File: src/rtl/pipeline_hazard_ctrl.sv
// pipeline_hazard_ctrl: central stall/flush scheduler for a 5-stage RV32I pipeline.
//
// Resolves data-memory wait, taken-branch redirect, FENCE.I drain, load-use
// hazards and instruction-fetch wait into one stall/flush pair per pipeline
// buffer plus a PC hold. No buffer ever sees stall and flush together.
//
// Ports:
//   ACLK, ARESET          clock, synchronous active-high reset
//   id_rs1/id_rs2        source register indices of the ID instruction
//   id_use_rs1/rs2       ID instruction actually reads that source
//   id_fence_i           ID instruction is FENCE.I
//   ex_rd, ex_mem_read   destination and load flag of the EX instruction
//   ex_branch_taken      EX resolved a taken branch/jump
//   mem_req, mem_ack     MEM-stage data access request / completion
//   imem_ready           fetch data valid this cycle
//   pc_stall             hold the PC
//   *_stall, *_flush     per-buffer hold / bubble insert (IF2ID..MEM2WB)
//   busy                 scheduler is in MEM_WAIT or DRAIN
//
// Optional build macro CTRL_PERF_EN adds stall_cycles / flush_events
// performance counters (CNT_W bits, wrapping).
//
// All control outputs are combinational from the FSM state and inputs.

module pipeline_hazard_ctrl #(
  parameter int unsigned DRAIN_CYCLES = 3,
  parameter int unsigned CNT_W        = 32
) (
  input  logic             ACLK,
  input  logic             ARESET,
  input  logic [4:0]       id_rs1,
  input  logic [4:0]       id_rs2,
  input  logic             id_use_rs1,
  input  logic             id_use_rs2,
  input  logic             id_fence_i,
  input  logic [4:0]       ex_rd,
  input  logic             ex_mem_read,
  input  logic             ex_branch_taken,
  input  logic             mem_req,
  input  logic             mem_ack,
  input  logic             imem_ready,
  output logic             pc_stall,
  output logic             if_id_stall,
  output logic             if_id_flush,
  output logic             id_ex_stall,
  output logic             id_ex_flush,
  output logic             ex_mem_stall,
  output logic             ex_mem_flush,
  output logic             mem_wb_stall,
  output logic             mem_wb_flush,
`ifdef CTRL_PERF_EN
  output logic [CNT_W-1:0] stall_cycles,
  output logic [CNT_W-1:0] flush_events,
`endif
  output logic             busy
);

  localparam int unsigned DW = (DRAIN_CYCLES > 1) ? $clog2(DRAIN_CYCLES) : 1;

  // Elaboration-time parameter sanity
  if (DRAIN_CYCLES == 0) begin : g_bad_drain
    $error("pipeline_hazard_ctrl: DRAIN_CYCLES must be at least 1");
  end
  if (CNT_W == 0) begin : g_bad_cnt_w
    $error("pipeline_hazard_ctrl: CNT_W must be at least 1");
  end

  typedef enum logic [1:0] {
    RUN      = 2'd0,
    MEM_WAIT = 2'd1,
    DRAIN    = 2'd2
  } state_t;

  state_t        state, state_nxt;
  logic [DW-1:0] drain_cnt, drain_cnt_nxt;

  logic mem_wait;
  logic load_use;
  logic fence_accept;

  // Hazard detection; x0 is hard-wired zero so it never creates a dependency
  assign mem_wait = mem_req && !mem_ack;
  assign load_use = ex_mem_read && (ex_rd != 5'd0) &&
                    ((id_use_rs1 && (id_rs1 == ex_rd)) ||
                     (id_use_rs2 && (id_rs2 == ex_rd)));
  // FENCE.I is also accepted in the ack cycle of MEM_WAIT: the pipe advances
  // that cycle, so the fence must start draining there rather than slip into EX.
  assign fence_accept = (state != DRAIN) && id_fence_i && !mem_wait && !ex_branch_taken;

  // State register
  always_ff @(posedge ACLK) begin
    if (ARESET) begin
      state     <= RUN;
      drain_cnt <= '0;
    end else begin
      state     <= state_nxt;
      drain_cnt <= drain_cnt_nxt;
    end
  end

  // Next-state logic
  always_comb begin
    state_nxt     = state;
    drain_cnt_nxt = drain_cnt;
    case (state)
      RUN: begin
        if (mem_wait) begin
          state_nxt = MEM_WAIT;
        end else if (fence_accept) begin
          state_nxt     = DRAIN;
          drain_cnt_nxt = DW'(DRAIN_CYCLES - 1);
        end
      end
      MEM_WAIT: begin
        if (!mem_wait) begin
          if (fence_accept) begin
            state_nxt     = DRAIN;
            drain_cnt_nxt = DW'(DRAIN_CYCLES - 1);
          end else begin
            state_nxt = RUN;
          end
        end
      end
      DRAIN: begin
        // A memory wait freezes the whole back end, so the drain count
        // is held rather than spent while nothing retires.
        if (!mem_wait) begin
          if (drain_cnt == '0) begin
            state_nxt = RUN;
          end else begin
            drain_cnt_nxt = drain_cnt - DW'(1);
          end
        end
      end
      default: begin
        state_nxt     = RUN;
        drain_cnt_nxt = '0;
      end
    endcase
  end

  // Output logic, strict priority; reset forces everything low
  always_comb begin
    pc_stall     = 1'b0;
    if_id_stall  = 1'b0;
    if_id_flush  = 1'b0;
    id_ex_stall  = 1'b0;
    id_ex_flush  = 1'b0;
    ex_mem_stall = 1'b0;
    ex_mem_flush = 1'b0;
    mem_wb_stall = 1'b0;
    mem_wb_flush = 1'b0;
    busy         = 1'b0;
    if (!ARESET) begin
      busy = (state != RUN);
      if (mem_wait) begin
        // Freeze everything upstream of MEM and bubble into WB
        pc_stall     = 1'b1;
        if_id_stall  = 1'b1;
        id_ex_stall  = 1'b1;
        ex_mem_stall = 1'b1;
        mem_wb_flush = 1'b1;
      end else if (ex_branch_taken) begin
        if_id_flush = 1'b1;
        id_ex_flush = 1'b1;
      end else if ((state == DRAIN) || fence_accept || load_use) begin
        // Hold the front end and inject a bubble into EX
        pc_stall    = 1'b1;
        if_id_stall = 1'b1;
        id_ex_flush = 1'b1;
      end else if (!imem_ready) begin
        pc_stall    = 1'b1;
        if_id_flush = 1'b1;
      end
    end
  end

`ifdef CTRL_PERF_EN
  logic branch_flush;
  assign branch_flush = !ARESET && !mem_wait && ex_branch_taken;

  // Performance counters, wrap naturally at 2^CNT_W
  always_ff @(posedge ACLK) begin
    if (ARESET) begin
      stall_cycles <= '0;
      flush_events <= '0;
    end else begin
      if (pc_stall) begin
        stall_cycles <= stall_cycles + CNT_W'(1);
      end
      if (branch_flush) begin
        flush_events <= flush_events + CNT_W'(1);
      end
    end
  end
`endif

endmodule

File: config.mk
export PLATFORM = asap7
export DESIGN_NAME = pipeline_hazard_ctrl
export DESIGN_NICKNAME = d
export VERILOG_FILES = /design/src/rtl/pipeline_hazard_ctrl.sv
export SDC_FILE = /design/constraint.sdc
export NUM_CORES = 1
export LEC_CHECK = 0
export ABC_CLOCK_PERIOD_IN_PS = 170
export BUFFER_PORTS_ARGS = -buffer_cell BUFx2_ASAP7_75t_R
export CAP_MARGIN = 20
export CORE_MARGIN = 1.2
export CORE_UTILIZATION = 39
export CORNER = BC
export CTS_CLUSTER_DIAMETER = 5
export DETAILED_ROUTE_END_ITERATION = 6
export PLACE_DENSITY = 0.76
export SETUP_SLACK_MARGIN = 40.0
export SLEW_MARGIN = 15
export SYNTH_ARGS = -nofsm -noshare
export SYNTH_HDL_FRONTEND = slang
export SYNTH_SLANG_ARGS = --single-unit
File: constraint.sdc
# times in ps, capacitances in fF
create_clock -name ACLK -period 170 [get_ports ACLK]
set_input_delay 34 -clock ACLK [delete_from_list [all_inputs] [get_ports ACLK]]
set_output_delay 34 -clock ACLK [all_outputs]
set_load 5 [all_outputs]
# ---- Yosys cells after proc, flatten, opt, wreduce, memory -nomap -nowiden
# Index checks and enable logic that the tools add are counted.
dict set report word_totals {
  register_bits 4
  latch_bits 0
  ram_bits 0
  romBits 0
  in_bits 25
  output_inout_bits 10
  wordCells 66
  mem_count 0
}
dict set report classes {
  add_sub_neg 1
  mul 0
  div_mod_pow 0
  order_cmp 0
  eq_ne 12
  shifts 0
  muxes 30
  bitwise 0
  reduce_logical 21
}
# operator n
set ops {}
lappend ops {{$mux 1} 19}
lappend ops {{$mux 2} 9}
lappend ops {{$ne 2x2->1 const B} 6}
lappend ops {{$eq 5x5->1} 2}
lappend ops {{$logic_and 1x1->1} 8}
lappend ops {{$reduce_and 4->1} 2}
lappend ops {{$pmux 2 s3} 1}
lappend ops {{$reduce_bool 5->1} 1}
lappend ops {{$logic_not 2->1} 2}
lappend ops {{$pmux 2 s2} 1}
lappend ops {{$logic_not 1->1} 3}
lappend ops {{$logic_or 1x1->1} 3}
lappend ops {{$ne 3x3->1 const B} 1}
lappend ops {{$eq 2x1->1 const B} 1}
lappend ops {{$eq 2x2->1 const B} 1}
lappend ops {{$ne 2x1->1 const B} 1}
lappend ops {{$reduce_bool 2->1} 1}
lappend ops {{$reduce_or 2->1} 1}
lappend ops {{$sub 2x1->2 const B} 1}

# ---- Logic depth before layout (Yosys ltp)
# Gate-level depths: netlist of run 1.
dict set report depth {
  word_depth 11
  depth_mapped 5
  mapped_depth_nobuf 5
}

# ---- Worst setup path after synthesis of run 1
# No wires, ideal clock.
dict set report synth_timing {
  path_kind {in2out}
  start {input id_rs2[4]}
  end {output id_ex_flush}
  t_arrival_ps 147.6
  required_time_ps 136.0
  slack_ps -11.6
  path_stages 5
  n_path_buf 0
  cell_sequence {XNOR2x2 > AND4x1 > AO32x1 > AO221x1 > OA211x2}
}
dict set report synth_between {
  elab_chain_len 9
}
# element line
set synth_rtl {}
lappend synth_rtl {{from (decl)} 32} ;# input logic [4:0] id_rs2,
lappend synth_rtl {{$eq 5x5->1} 85} ;# (id_use_rs2 && (id_rs2 == ex_rd)));
lappend synth_rtl {{$logic_and 1x1->1} 85}
lappend synth_rtl {{$logic_or 1x1->1} 84} ;# ((id_use_rs1 && (id_rs1 == ex_rd)) ||
lappend synth_rtl {{$logic_and 1x1->1} 83} ;# assign load_use = ex_mem_read && (ex_rd != 5'd0) &&
lappend synth_rtl {{$logic_or 1x1->1} 166} ;# end else if ((state == DRAIN) || fence_accept || load_use) begin
lappend synth_rtl {{$mux 1} 166}
lappend synth_rtl {{$mux 1} 163} ;# end else if (ex_branch_taken) begin
lappend synth_rtl {{$mux 1} 156} ;# if (mem_wait) begin
lappend synth_rtl {{$mux 1} 154} ;# if (!ARESET) begin
lappend synth_rtl {{to (decl)} 46} ;# output logic id_ex_flush,
# No other way between the ends.

# ---- Worst setup path in the final report of run 1
dict set report layout_timing {
  start {input ex_rd[2]}
  end {output id_ex_flush}
}
dict set report layout_between {
  elab_chain_len 9
  word_cells_on_any_way 13
  cone_classes {eq/ne: 2; mux: 4; reduce/logical: 7}
}
# element line
set layout_rtl {}
lappend layout_rtl {{from (decl)} 36} ;# input logic [4:0] ex_rd,
lappend layout_rtl {{$eq 5x5->1 (on tied branches)} {84, 85}}
lappend layout_rtl {{$logic_and 1x1->1 (on tied branches)} {84, 85}}
lappend layout_rtl {{$logic_or 1x1->1} 84}
lappend layout_rtl {{$logic_and 1x1->1 *} 83}
lappend layout_rtl {{$logic_or 1x1->1 *} 166}
lappend layout_rtl {{$mux 1 *} 166}
lappend layout_rtl {{$mux 1 *} 163}
lappend layout_rtl {{$mux 1 *} 156}
lappend layout_rtl {{$mux 1 *} 154}
# Mark *: on every way between the ends. The rest lies on a longest branch, timed or not.

==> results.json, run 1 <==
{
  "wire_per_inst_um": 1.486,
  "required_ps": 136,
  "power.leakage_nw": 10.54,
  "async_reset_ff_share_pct": 0,
  "synth-seq-cells": 4,
  "finalWorstSetupSlack_ps": -33.61,
  "clockBufferDepth": 2,
  "hp-class": "in2reg",
  "pre_cts_ws_ps": -42.37,
  "timing.rr.start": "drain_cnt[0]$_SDFFE_PP0P_",
  "violations": "setup timing",
  "rsz0062_at_grt": "yes",
  "dp_cells": 129,
  "max_cap_viol_count": 0,
  "synthDistinctLibCells": 22,
  "cp_slowest_cell": "AO221x1",
  "hold_violations": 0,
  "cts_hold_buf": 0,
  "fin_crit_sh_pct": 119.8,
  "diodes": 0,
  "period_needed_ps": 203.6,
  "slew-limit-headroom_pct": 90.49,
  "synth_cells": 62,
  "clock_latency_ps": 24,
  "fmax_mhz": 4911,
  "critical_path.startpoint": "ex_rd[2]",
  "netlist_area_um2": 7.115,
  "ys_seq_area_share_pct": 16.39,
  "ys.flop_type": "DFFHQNx1",
  "critPathCaptureType": "primary output",
  "grt_remaining_overflow": 0,
  "vias_per_cell": 5.275,
  "critPathArrivalTime_ps": 170,
  "final_cells": 138,
  "cts_buffers": 3,
  "track_usage_pct": 5.763,
  "fin_nets": 135,
  "die_area_um2": 44.50,
  "synth_warnings": 1,
  "cts_root_buf": "BUFx2",
  "routabilityCongestion": 0.4690,
  "syn_to_final_growth_pct": 92.62,
  "skew_ps": 0.6733,
  "design_area_um2": 13.71,
  "port_buffers": 32,
  "die_y_um": 6.671,
  "initial_utilization_pct": 41.71,
  "grt_pass1_wl_um": 320,
  "pin_count": 35,
  "row_count": 15,
  "cts_sinks": 4,
  "critPathBufInv": 2,
  "drive_above_1_share_pct": 70.37,
  "startpoint_type": "input pin",
  "routed_wl_um": 205,
  "cp_max_fo": 3,
  "path_class": "in2out",
  "drt_iter0_markers": 18,
  "drc": 0,
  "antenna_left": 0,
  "dp_hpwl_um": 154.3,
  "chipWidth_um": 6.671,
  "slew_violations": 0,
  "syn_area_per_cell_um2": 0.1148,
  "cts_tree": "built",
  "first_global_vias": 764,
  "cp_cell_sequence": "BUFx12f > XNOR2x2 > AND4x1 > AO32x1 > AO221x1 > OA211x2 > BUFx6f",
  "place_area_um2": 10.89,
  "crit_family": "compound AO/OA/AOI/OAI gates",
  "worst_slew_pin_slew_ps": 30.43,
  "via_count": 728,
  "first_pass_iters": 2,
  "max_stage_delay_ps": 26,
  "pwr_density_cell_nw_per_um2": 13060,
  "min_from": "ARESET",
  "clk_pin_slew_worst_paths_ps": 7,
  "core_um2": 17.06,
  "setup_tns_ps": -119.5,
  "grt_max_degree": 6,
  "ir_drop_v": 0.004388,
  "status": "finished with violations",
  "clock_tree.htree_level_count": 1,
  "final-setup-viol-count": 4
}
power by group:
group	total, mW	internal, mW	switching, mW
combinational	0.104	0.0659	0.0377
sequential	0.0393	0.0383	0.000973
clock	0.0361	0.0232	0.0129
metrics by stage:
| step | hold WS (ps) | util, % | total power [mW] |
|---|---|---|---|
| floorplan | 28.73 | - | 0.09055 |
| global placement | 46.23 | 63.85 | 0.1175 |
| detailed placement | 46.37 | 63.85 | 0.1178 |
| CTS | 17.30 | 75.21 | 0.1706 |
| global route | 17.34 | 80.34 | 0.1855 |
| finish | 17.58 | 80.34 | 0.1790 |
state kept, by name (all words and copies together), names as in the netlist:
name       count
drain_cnt      2
state          2
synthesized netlist by cell type, types with 2 or more instances:
library cell | instances | area (um^2)
AND3x1 | 2 | 0.1750
OA21x2 | 5 | 0.5103
AOI21x1 | 3 | 0.3499
DFFHQNx1 | 4 | 1.166
AO32x1 | 2 | 0.2333
XNOR2x2 | 9 | 1.443
AO21x1 | 4 | 0.3499
AND4x1 | 2 | 0.2041
OA211x2 | 3 | 0.3499
INVx1 | 8 | 0.3499
AND2x2 | 4 | 0.3499
NAND2x1 | 3 | 0.2624
BUFx2 | 4 | 0.2916
cells by family after synthesis:
kind of cell / share of synthesized area [%]
AO/OA/AOI/OAI: 27.25
XOR/XNOR: 25.00
buffers and inverters: 9.016
flip-flops: 16.39
other: 0.6148
AND/OR/NAND/NOR: 21.72
routing by layer:
metal | GRT usage [%] | wire length, um
M7 | 0 | 0
M6 | 0 | 0
M5 | 2.994 | 13
M4 | 4.268 | 30
M3 | 12.00 | 100
M2 | 9.107 | 59
final cells by class:
type	instances	area, um^2
tie	2	0.08748
tap	30	0.8748
timing repair buffer	46	5.540
inverter	8	0.4374
fill	91	3.353
sequential	4	1.166
multi-input combinational	45	5.380
clock buffer	3	0.2187
cells in the final DEF, fill, tap and decap left out, types with 2 or more instances in the layout:
| cell | instances |
|---|---|
| OA21x2 | 5 |
| NAND2x1 | 3 |
| AO21x1 | 4 |
| AND4x1 | 2 |
| BUFx12f | 4 |
| AO32x1 | 2 |
| AND2x2 | 4 |
| INVx1 | 5 |
| XNOR2x2 | 9 |
| BUFx6f | 16 |
| OA211x2 | 3 |
| TIELOx1 | 2 |
| DFFHQNx1 | 4 |
| BUFx3 | 15 |
| BUFx2 | 13 |
| AOI21x1 | 3 |
worst paths after layout:
kind                                     to  slack (ps)  depth (start not counted)
setup / recovery                id_ex_flush         -34                          7
setup reg to reg  drain_cnt[1]$_SDFFE_PP0P_          35                          5
hold / removal    drain_cnt[0]$_SDFFE_PP0P_          18                          2
hold reg to reg       state[0]$_SDFFE_PP0P_          53                          2
timing repair:
| action | in CTS | in global routing |
|---|---|---|
| endpoints found under the setup margin | 9 | 9 |
| resized for setup | 54 | 15 |
| pin swaps | 12 | 8 |
| setup buffers | 3 | 3 |
Power figures use the tool's default switching activity.
==> run 2: changes to the inputs <==
Settings changed: PLACE_DENSITY 0.76 to 0.75.
==> run 2 against run 1 <==
Sequential share of layout area is 0.11 points higher. Largest cell class is now multi-input combinational cells. Routed wire length is 5.9% lower. Die area stayed put. Final cell count stayed put. Clock power hardly changed. Clock skew is 0.077 ps higher. Final area is 1.3% lower. First-iteration DRC count is 39% lower. The run still ends with setup timing unresolved. Global-route usage is 0.41 points lower. Utilization is 1.0 points lower. Worst setup slack better by 1.1 ps. Via count is 2.2% lower.
==> results.json, run 2 (same netlist as run 1, synthesis figures left out) <==
{
  "p_int_mw": 0.1259,
  "clk_pin_slew_worst_paths_ps": 7,
  "clock_tree.htree_level_count": 1,
  "cp_slowest_cell": "AO221x1",
  "initial_utilization_pct": 41.71,
  "die_y_um": 6.671,
  "startpoint_type": "input pin",
  "vias_per_cell": 5.159,
  "cp_cell_sequence": "BUFx12f > XNOR2x2 > AND4x1 > AO32x1 > AO221x1 > OA211x2 > BUFx6f",
  "status": "finished with violations",
  "power.leakage_nw": 10.27,
  "slew_violations": 0,
  "diodes": 0,
  "required_ps": 136,
  "period_needed_ps": 202.5,
  "top_regs": "drain_cnt (2), state (2)",
  "slew-limit-headroom_pct": 91.36,
  "critical_path.startpoint": "ex_rd[2]",
  "clkPwrFrac_pct": 20.3,
  "cts_sinks": 4,
  "switchingPower_mw": 0.05124,
  "clock_latency_ps": 24,
  "dp_hpwl_um": 158.4,
  "clockBufferDepth": 2,
  "min_from": "ARESET",
  "setup_tns_ps": -119.9,
  "antenna_left": 0,
  "first_global_vias": 764,
  "critPathBufInv": 2,
  "cts_hold_buf": 0,
  "grt_max_degree": 7,
  "cts_root_buf": "BUFx2",
  "drt_iter0_markers": 11,
  "violations": "setup timing",
  "final-setup-viol-count": 4,
  "pin_count": 35,
  "core_um2": 17.06,
  "power.switching_fraction_pct": 28.92,
  "skew_ps": 0.7504,
  "fmax_mhz": 4939,
  "hold_violations": 0,
  "first_pass_iters": 2,
  "path_class": "in2out",
  "drc": 0,
  "hp-class": "in2reg",
  "pwr-share-comb_pct": 57.6,
  "syn_to_final_growth_pct": 90.16,
  "grt_pass1_wl_um": 300,
  "routed_wl_um": 193,
  "max_stage_delay_ps": 24,
  "most-common-layout-cells": "BUFx3, BUFx2, BUFx6f",
  "via_count": 712,
  "port_buffers": 32,
  "timing.rr.start": "drain_cnt[1]$_SDFFE_PP0P_",
  "cts_buffers": 3,
  "pre_cts_ws_ps": -41.14,
  "max_cap_viol_count": 0,
  "layout_commonest_cell": "BUFx3",
  "cts_tree": "built",
  "routabilityCongestion": 0.4888,
  "critPathCaptureType": "primary output",
  "rsz0062_at_grt": "yes",
  "pwr_density_cell_nw_per_um2": 13100,
  "ir_drop_v": 0.003894,
  "track_usage_pct": 5.357,
  "die_area_um2": 44.50,
  "drive_above_1_share_pct": 70.37,
  "finalWorstSetupSlack_ps": -32.49,
  "fin_nets": 135,
  "critPathArrivalTime_ps": 168,
  "wire_per_inst_um": 1.399,
  "row_count": 15,
  "fin_crit_sh_pct": 119.1,
  "chipWidth_um": 6.671,
  "cp_max_fo": 3,
  "seq_power_share_pct": 22.1,
  "grt_remaining_overflow": 0,
  "worst_slew_pin_slew_ps": 27.64,
  "crit_family": "compound AO/OA/AOI/OAI gates"
}
[run 2: changes by cell type in the layout (fill, tap and decap cells not counted)]
cell | previous run | this run
BUFx6f | 16 | 13
BUFx2 | 13 | 14
INVx2 | 1 | 2
INVx3 | 1 | 0
BUFx4f | 1 | 2
BUFx3 | 15 | 16
[run 2: what timing repair did]
action,CTS,global route
pin swaps,13,9
setup endpoints to repair,9,9
gates resized for setup,51,12
setup buffers,2,3
[run 2: power by group through the flow]
stage	logic, mW	clock network, mW	registers, mW
after global routing	0.106	0.0379	0.0393
after CTS	0.0943	0.0364	0.0392
after detailed placement	0.0786	0	0.0401
final	0.102	0.0359	0.0392
after floorplan	0.0500	0	0.0406
after global placement	0.0780	0	0.0401
[run 2: path summary, 6_finish.rpt]
kind | end | slack [ps] | depth (start not counted)
worst max register to register | drain_cnt[1]$_SDFFE_PP0P_ | 38 | 5
worst max-delay path | id_ex_flush | -32 | 7
worst min-delay path | drain_cnt[0]$_SDFFE_PP0P_ | 18 | 2
worst min register to register | state[0]$_SDFFE_PP0P_ | 53 | 2
[run 2: per-stage QoR]
step / std cells / power [mW] / hold slack (ps) / cell area, um^2 / util, %
2_1_floorplan: 63 / 0.09055 / 28.73 / 7.290 / -
3_3_place_gp: 130 / 0.1182 / 46.36 / 10.98 / 64.36
3_5_place_dp: 130 / 0.1187 / 46.45 / 10.98 / 64.36
4_1_cts: 135 / 0.1698 / 17.37 / 12.74 / 74.70
5_1_grt: 138 / 0.1829 / 18.36 / 13.53 / 79.32
6_report: 138 / 0.1772 / 18.40 / 13.53 / 79.32
[run 2: metal layers]
metal	part of all wire, %	wire [um]	up-vias	GRT usage [%]
M1	-	-	301	-
M2	35	67	361	8.755
M3	47	91	41	11.25
M4	12	24	9	3.686
M5	5.2	10	0	2.595
M6	0	0	0	0
M7	0	0	-	0
[run 2: final cells by class]
class | count | area, um^2
inverter | 8 | 0.4228
tie | 2 | 0.08748
multi-input combinational | 45 | 5.380
sequential | 4 | 1.166
tap | 30 | 0.8748
fill | 91 | 3.528
timing repair buffer | 46 | 5.380
clock buffer | 3 | 0.2187
==> run 3: changes to the inputs <==
Settings changed: CELL_PAD_IN_SITES_DETAIL_PLACEMENT set to 1, CELL_PAD_IN_SITES_GLOBAL_PLACEMENT set to 1, CORE_UTILIZATION 39 to 27, PLACE_DENSITY 0.75 to 0.73.
==> run 3 against run 2 <==
The flow still finishes with violations (setup timing). Critical path type unchanged. Register-to-register slack worse by 2 ps. Routed wire length is 15% higher. Utilization is 24 points lower. Clock power is 3% higher. Maximum frequency is 0.49% lower.
==> results.json, run 3 (same netlist as run 1, synthesis figures left out) <==
{
  "ir_drop_v": 0.003103,
  "antenna_left": 0,
  "final_cells": 142,
  "routabilityCongestion": 0.4629,
  "drc": 0,
  "switchingPower_mw": 0.05218,
  "top_regs": "drain_cnt (2), state (2)",
  "first_pass_iters": 1,
  "critPathCaptureType": "primary output",
  "hp-class": "in2reg",
  "cp_max_fo": 3,
  "design_area_um2": 13.73,
  "power.switching_fraction_pct": 29.21,
  "reg2regPathDepth": 5,
  "routed_wl_um": 222,
  "clock_latency_ps": 25,
  "pwr_density_cell_nw_per_um2": 13010,
  "diodes": 0,
  "fin_nets": 133,
  "chipWidth_um": 7.533,
  "period_needed_ps": 203.5,
  "path_class": "in2out",
  "track_usage_pct": 4.729,
  "grt_remaining_overflow": 0,
  "rr_endpoint": "drain_cnt[1]$_SDFFE_PP0P_",
  "pwr-share-comb_pct": 57.4,
  "cts_buffers": 3,
  "most-common-layout-cells": "BUFx3, BUFx2, BUFx6f",
  "p_int_mw": 0.1264,
  "fin_total_pwr_mw": 0.1786,
  "place_area_um2": 10.98,
  "initial_utilization_pct": 28.84,
  "die_area_um2": 56.75,
  "violations": "setup timing",
  "wire_per_inst_um": 1.563,
  "hold_violations": 0,
  "power.leakage_nw": 10.39,
  "nFillCells": 188,
  "pin_count": 35,
  "dp_hpwl_um": 178.6,
  "r2r_slack_ps": 36,
  "critPathArrivalTime_ps": 169,
  "skew_ps": 0.9519,
  "grt_pass1_wl_um": 345,
  "dp_cells": 134,
  "slew-limit-headroom_pct": 90.46,
  "finalWorstSetupSlack_ps": -33.48,
  "via_count": 737,
  "grt_max_degree": 6,
  "row_count": 18,
  "final-setup-viol-count": 4,
  "clock_tree.htree_level_count": 1,
  "cp-endpoint": "id_ex_flush",
  "clkPwrFrac_pct": 20.7,
  "slew_violations": 0,
  "cts_root_buf": "BUFx2",
  "max_cap_viol_count": 0,
  "status": "finished with violations",
  "clk_pin_slew_worst_paths_ps": 7,
  "drive_above_1_share_pct": 70.75,
  "rsz0062_at_grt": "yes",
  "fin_crit_sh_pct": 119.7,
  "cts_tree": "built",
  "pre_cts_ws_ps": -43.16,
  "fmax_mhz": 4915,
  "worst_slew_pin_slew_ps": 30.51,
  "critical_path.startpoint": "ex_rd[4]",
  "cts_sinks": 4,
  "required_ps": 136,
  "die_y_um": 7.533,
  "syn_to_final_growth_pct": 93.03,
  "timing.rr.start": "drain_cnt[0]$_SDFFE_PP0P_",
  "first_global_vias": 804,
  "core_um2": 24.67,
  "startpoint_type": "input pin",
  "clockBufferDepth": 2,
  "drt_iter0_markers": 0,
  "port_buffers": 32,
  "layout_commonest_cell": "BUFx3",
  "vias_per_cell": 5.190,
  "seq_power_share_pct": 21.9,
  "cts_hold_buf": 0
}
==> run 3: cell count changes in the layout (fill, tap and decap cells not counted) <==
cell,previous run,this run
AO21x1,4,3
AO21x2,0,1
BUFx12f,4,5
BUFx2,14,11
BUFx4f,2,4
BUFx6f,13,11
INVx2,2,1
INVx3,0,1
INVx4,1,0
INVx5,0,1
==> run 3: timing repair <==
item / in CTS / in global routing
pin swaps: 14 / 10
cloned: 0 / 0
setup endpoints to repair: 9 / 9
setup buffers: 4 / 1
resized for setup: 63 / 8
==> run 3: worst min-delay path by stage <==
stage / to / slack (ps) / start / cells after the start
after global routing: drain_cnt[0]$_SDFFE_PP0P_ / 17 / ARESET / 2
after detailed placement: drain_cnt[0]$_SDFFE_PP0P_ / 47 / ARESET / 2
after floorplan: drain_cnt[0]$_SDFFE_PP0P_ / 29 / ARESET / 1
final: drain_cnt[0]$_SDFFE_PP0P_ / 18 / ARESET / 2
after global placement: drain_cnt[0]$_SDFFE_PP0P_ / 47 / ARESET / 2
after CTS: drain_cnt[0]$_SDFFE_PP0P_ / 17 / ARESET / 2
==> run 3: power by group through the flow <==
stage	Clock, mW	Sequential [mW]	Combinational (mW)
5_1_grt	0.0401	0.0393	0.106
3_3_place_gp	0	0.0401	0.0776
6_report	0.0370	0.0392	0.102
4_1_cts	0.0373	0.0392	0.0997
3_5_place_dp	0	0.0402	0.0780
2_1_floorplan	0	0.0406	0.0500
==> run 3: area by class of cell <==
class | count | area, um^2 | area share (%)
inverter | 8 | 0.4520 | 3.291
timing repair buffer | 44 | 5.365 | 39.07
clock buffer | 3 | 0.2187 | 1.592
multi-input combinational | 45 | 5.395 | 39.28
tap | 36 | 1.050 | 7.643
tie | 2 | 0.08748 | 0.6369
sequential | 4 | 1.166 | 8.493
==> run 3: worst max-delay path, stage by stage <==
cell,delay (ps)
BUFx12f,10
XNOR2x2,23
AND4x1,13
AO32x1,23
AO221x1,26
OA211x2,25
BUFx6f,15
==> run 3: routing by layer <==
| metal | track usage (%) | up-vias | wire, um |
|---|---|---|---|
| M1 | - | 296 | - |
| M2 | 8.662 | 372 | 80 |
| M3 | 9.797 | 51 | 107 |
| M4 | 1.795 | 18 | 14 |
| M5 | 2.870 | 0 | 20 |
| M6 | 0 | 0 | 0 |
| M7 | 0 | - | 0 |
==> run 3: metrics by stage <==
stage	TNS, ps	hold WS [ps]	util, %
final	-122.8	17.59	55.67
after global routing	-136.1	16.80	55.67
after CTS	-121.7	17.29	54.26
after detailed placement	-147.4	46.85	44.50
after global placement	-150.0	46.86	44.50
after floorplan	-22.32	28.73	-
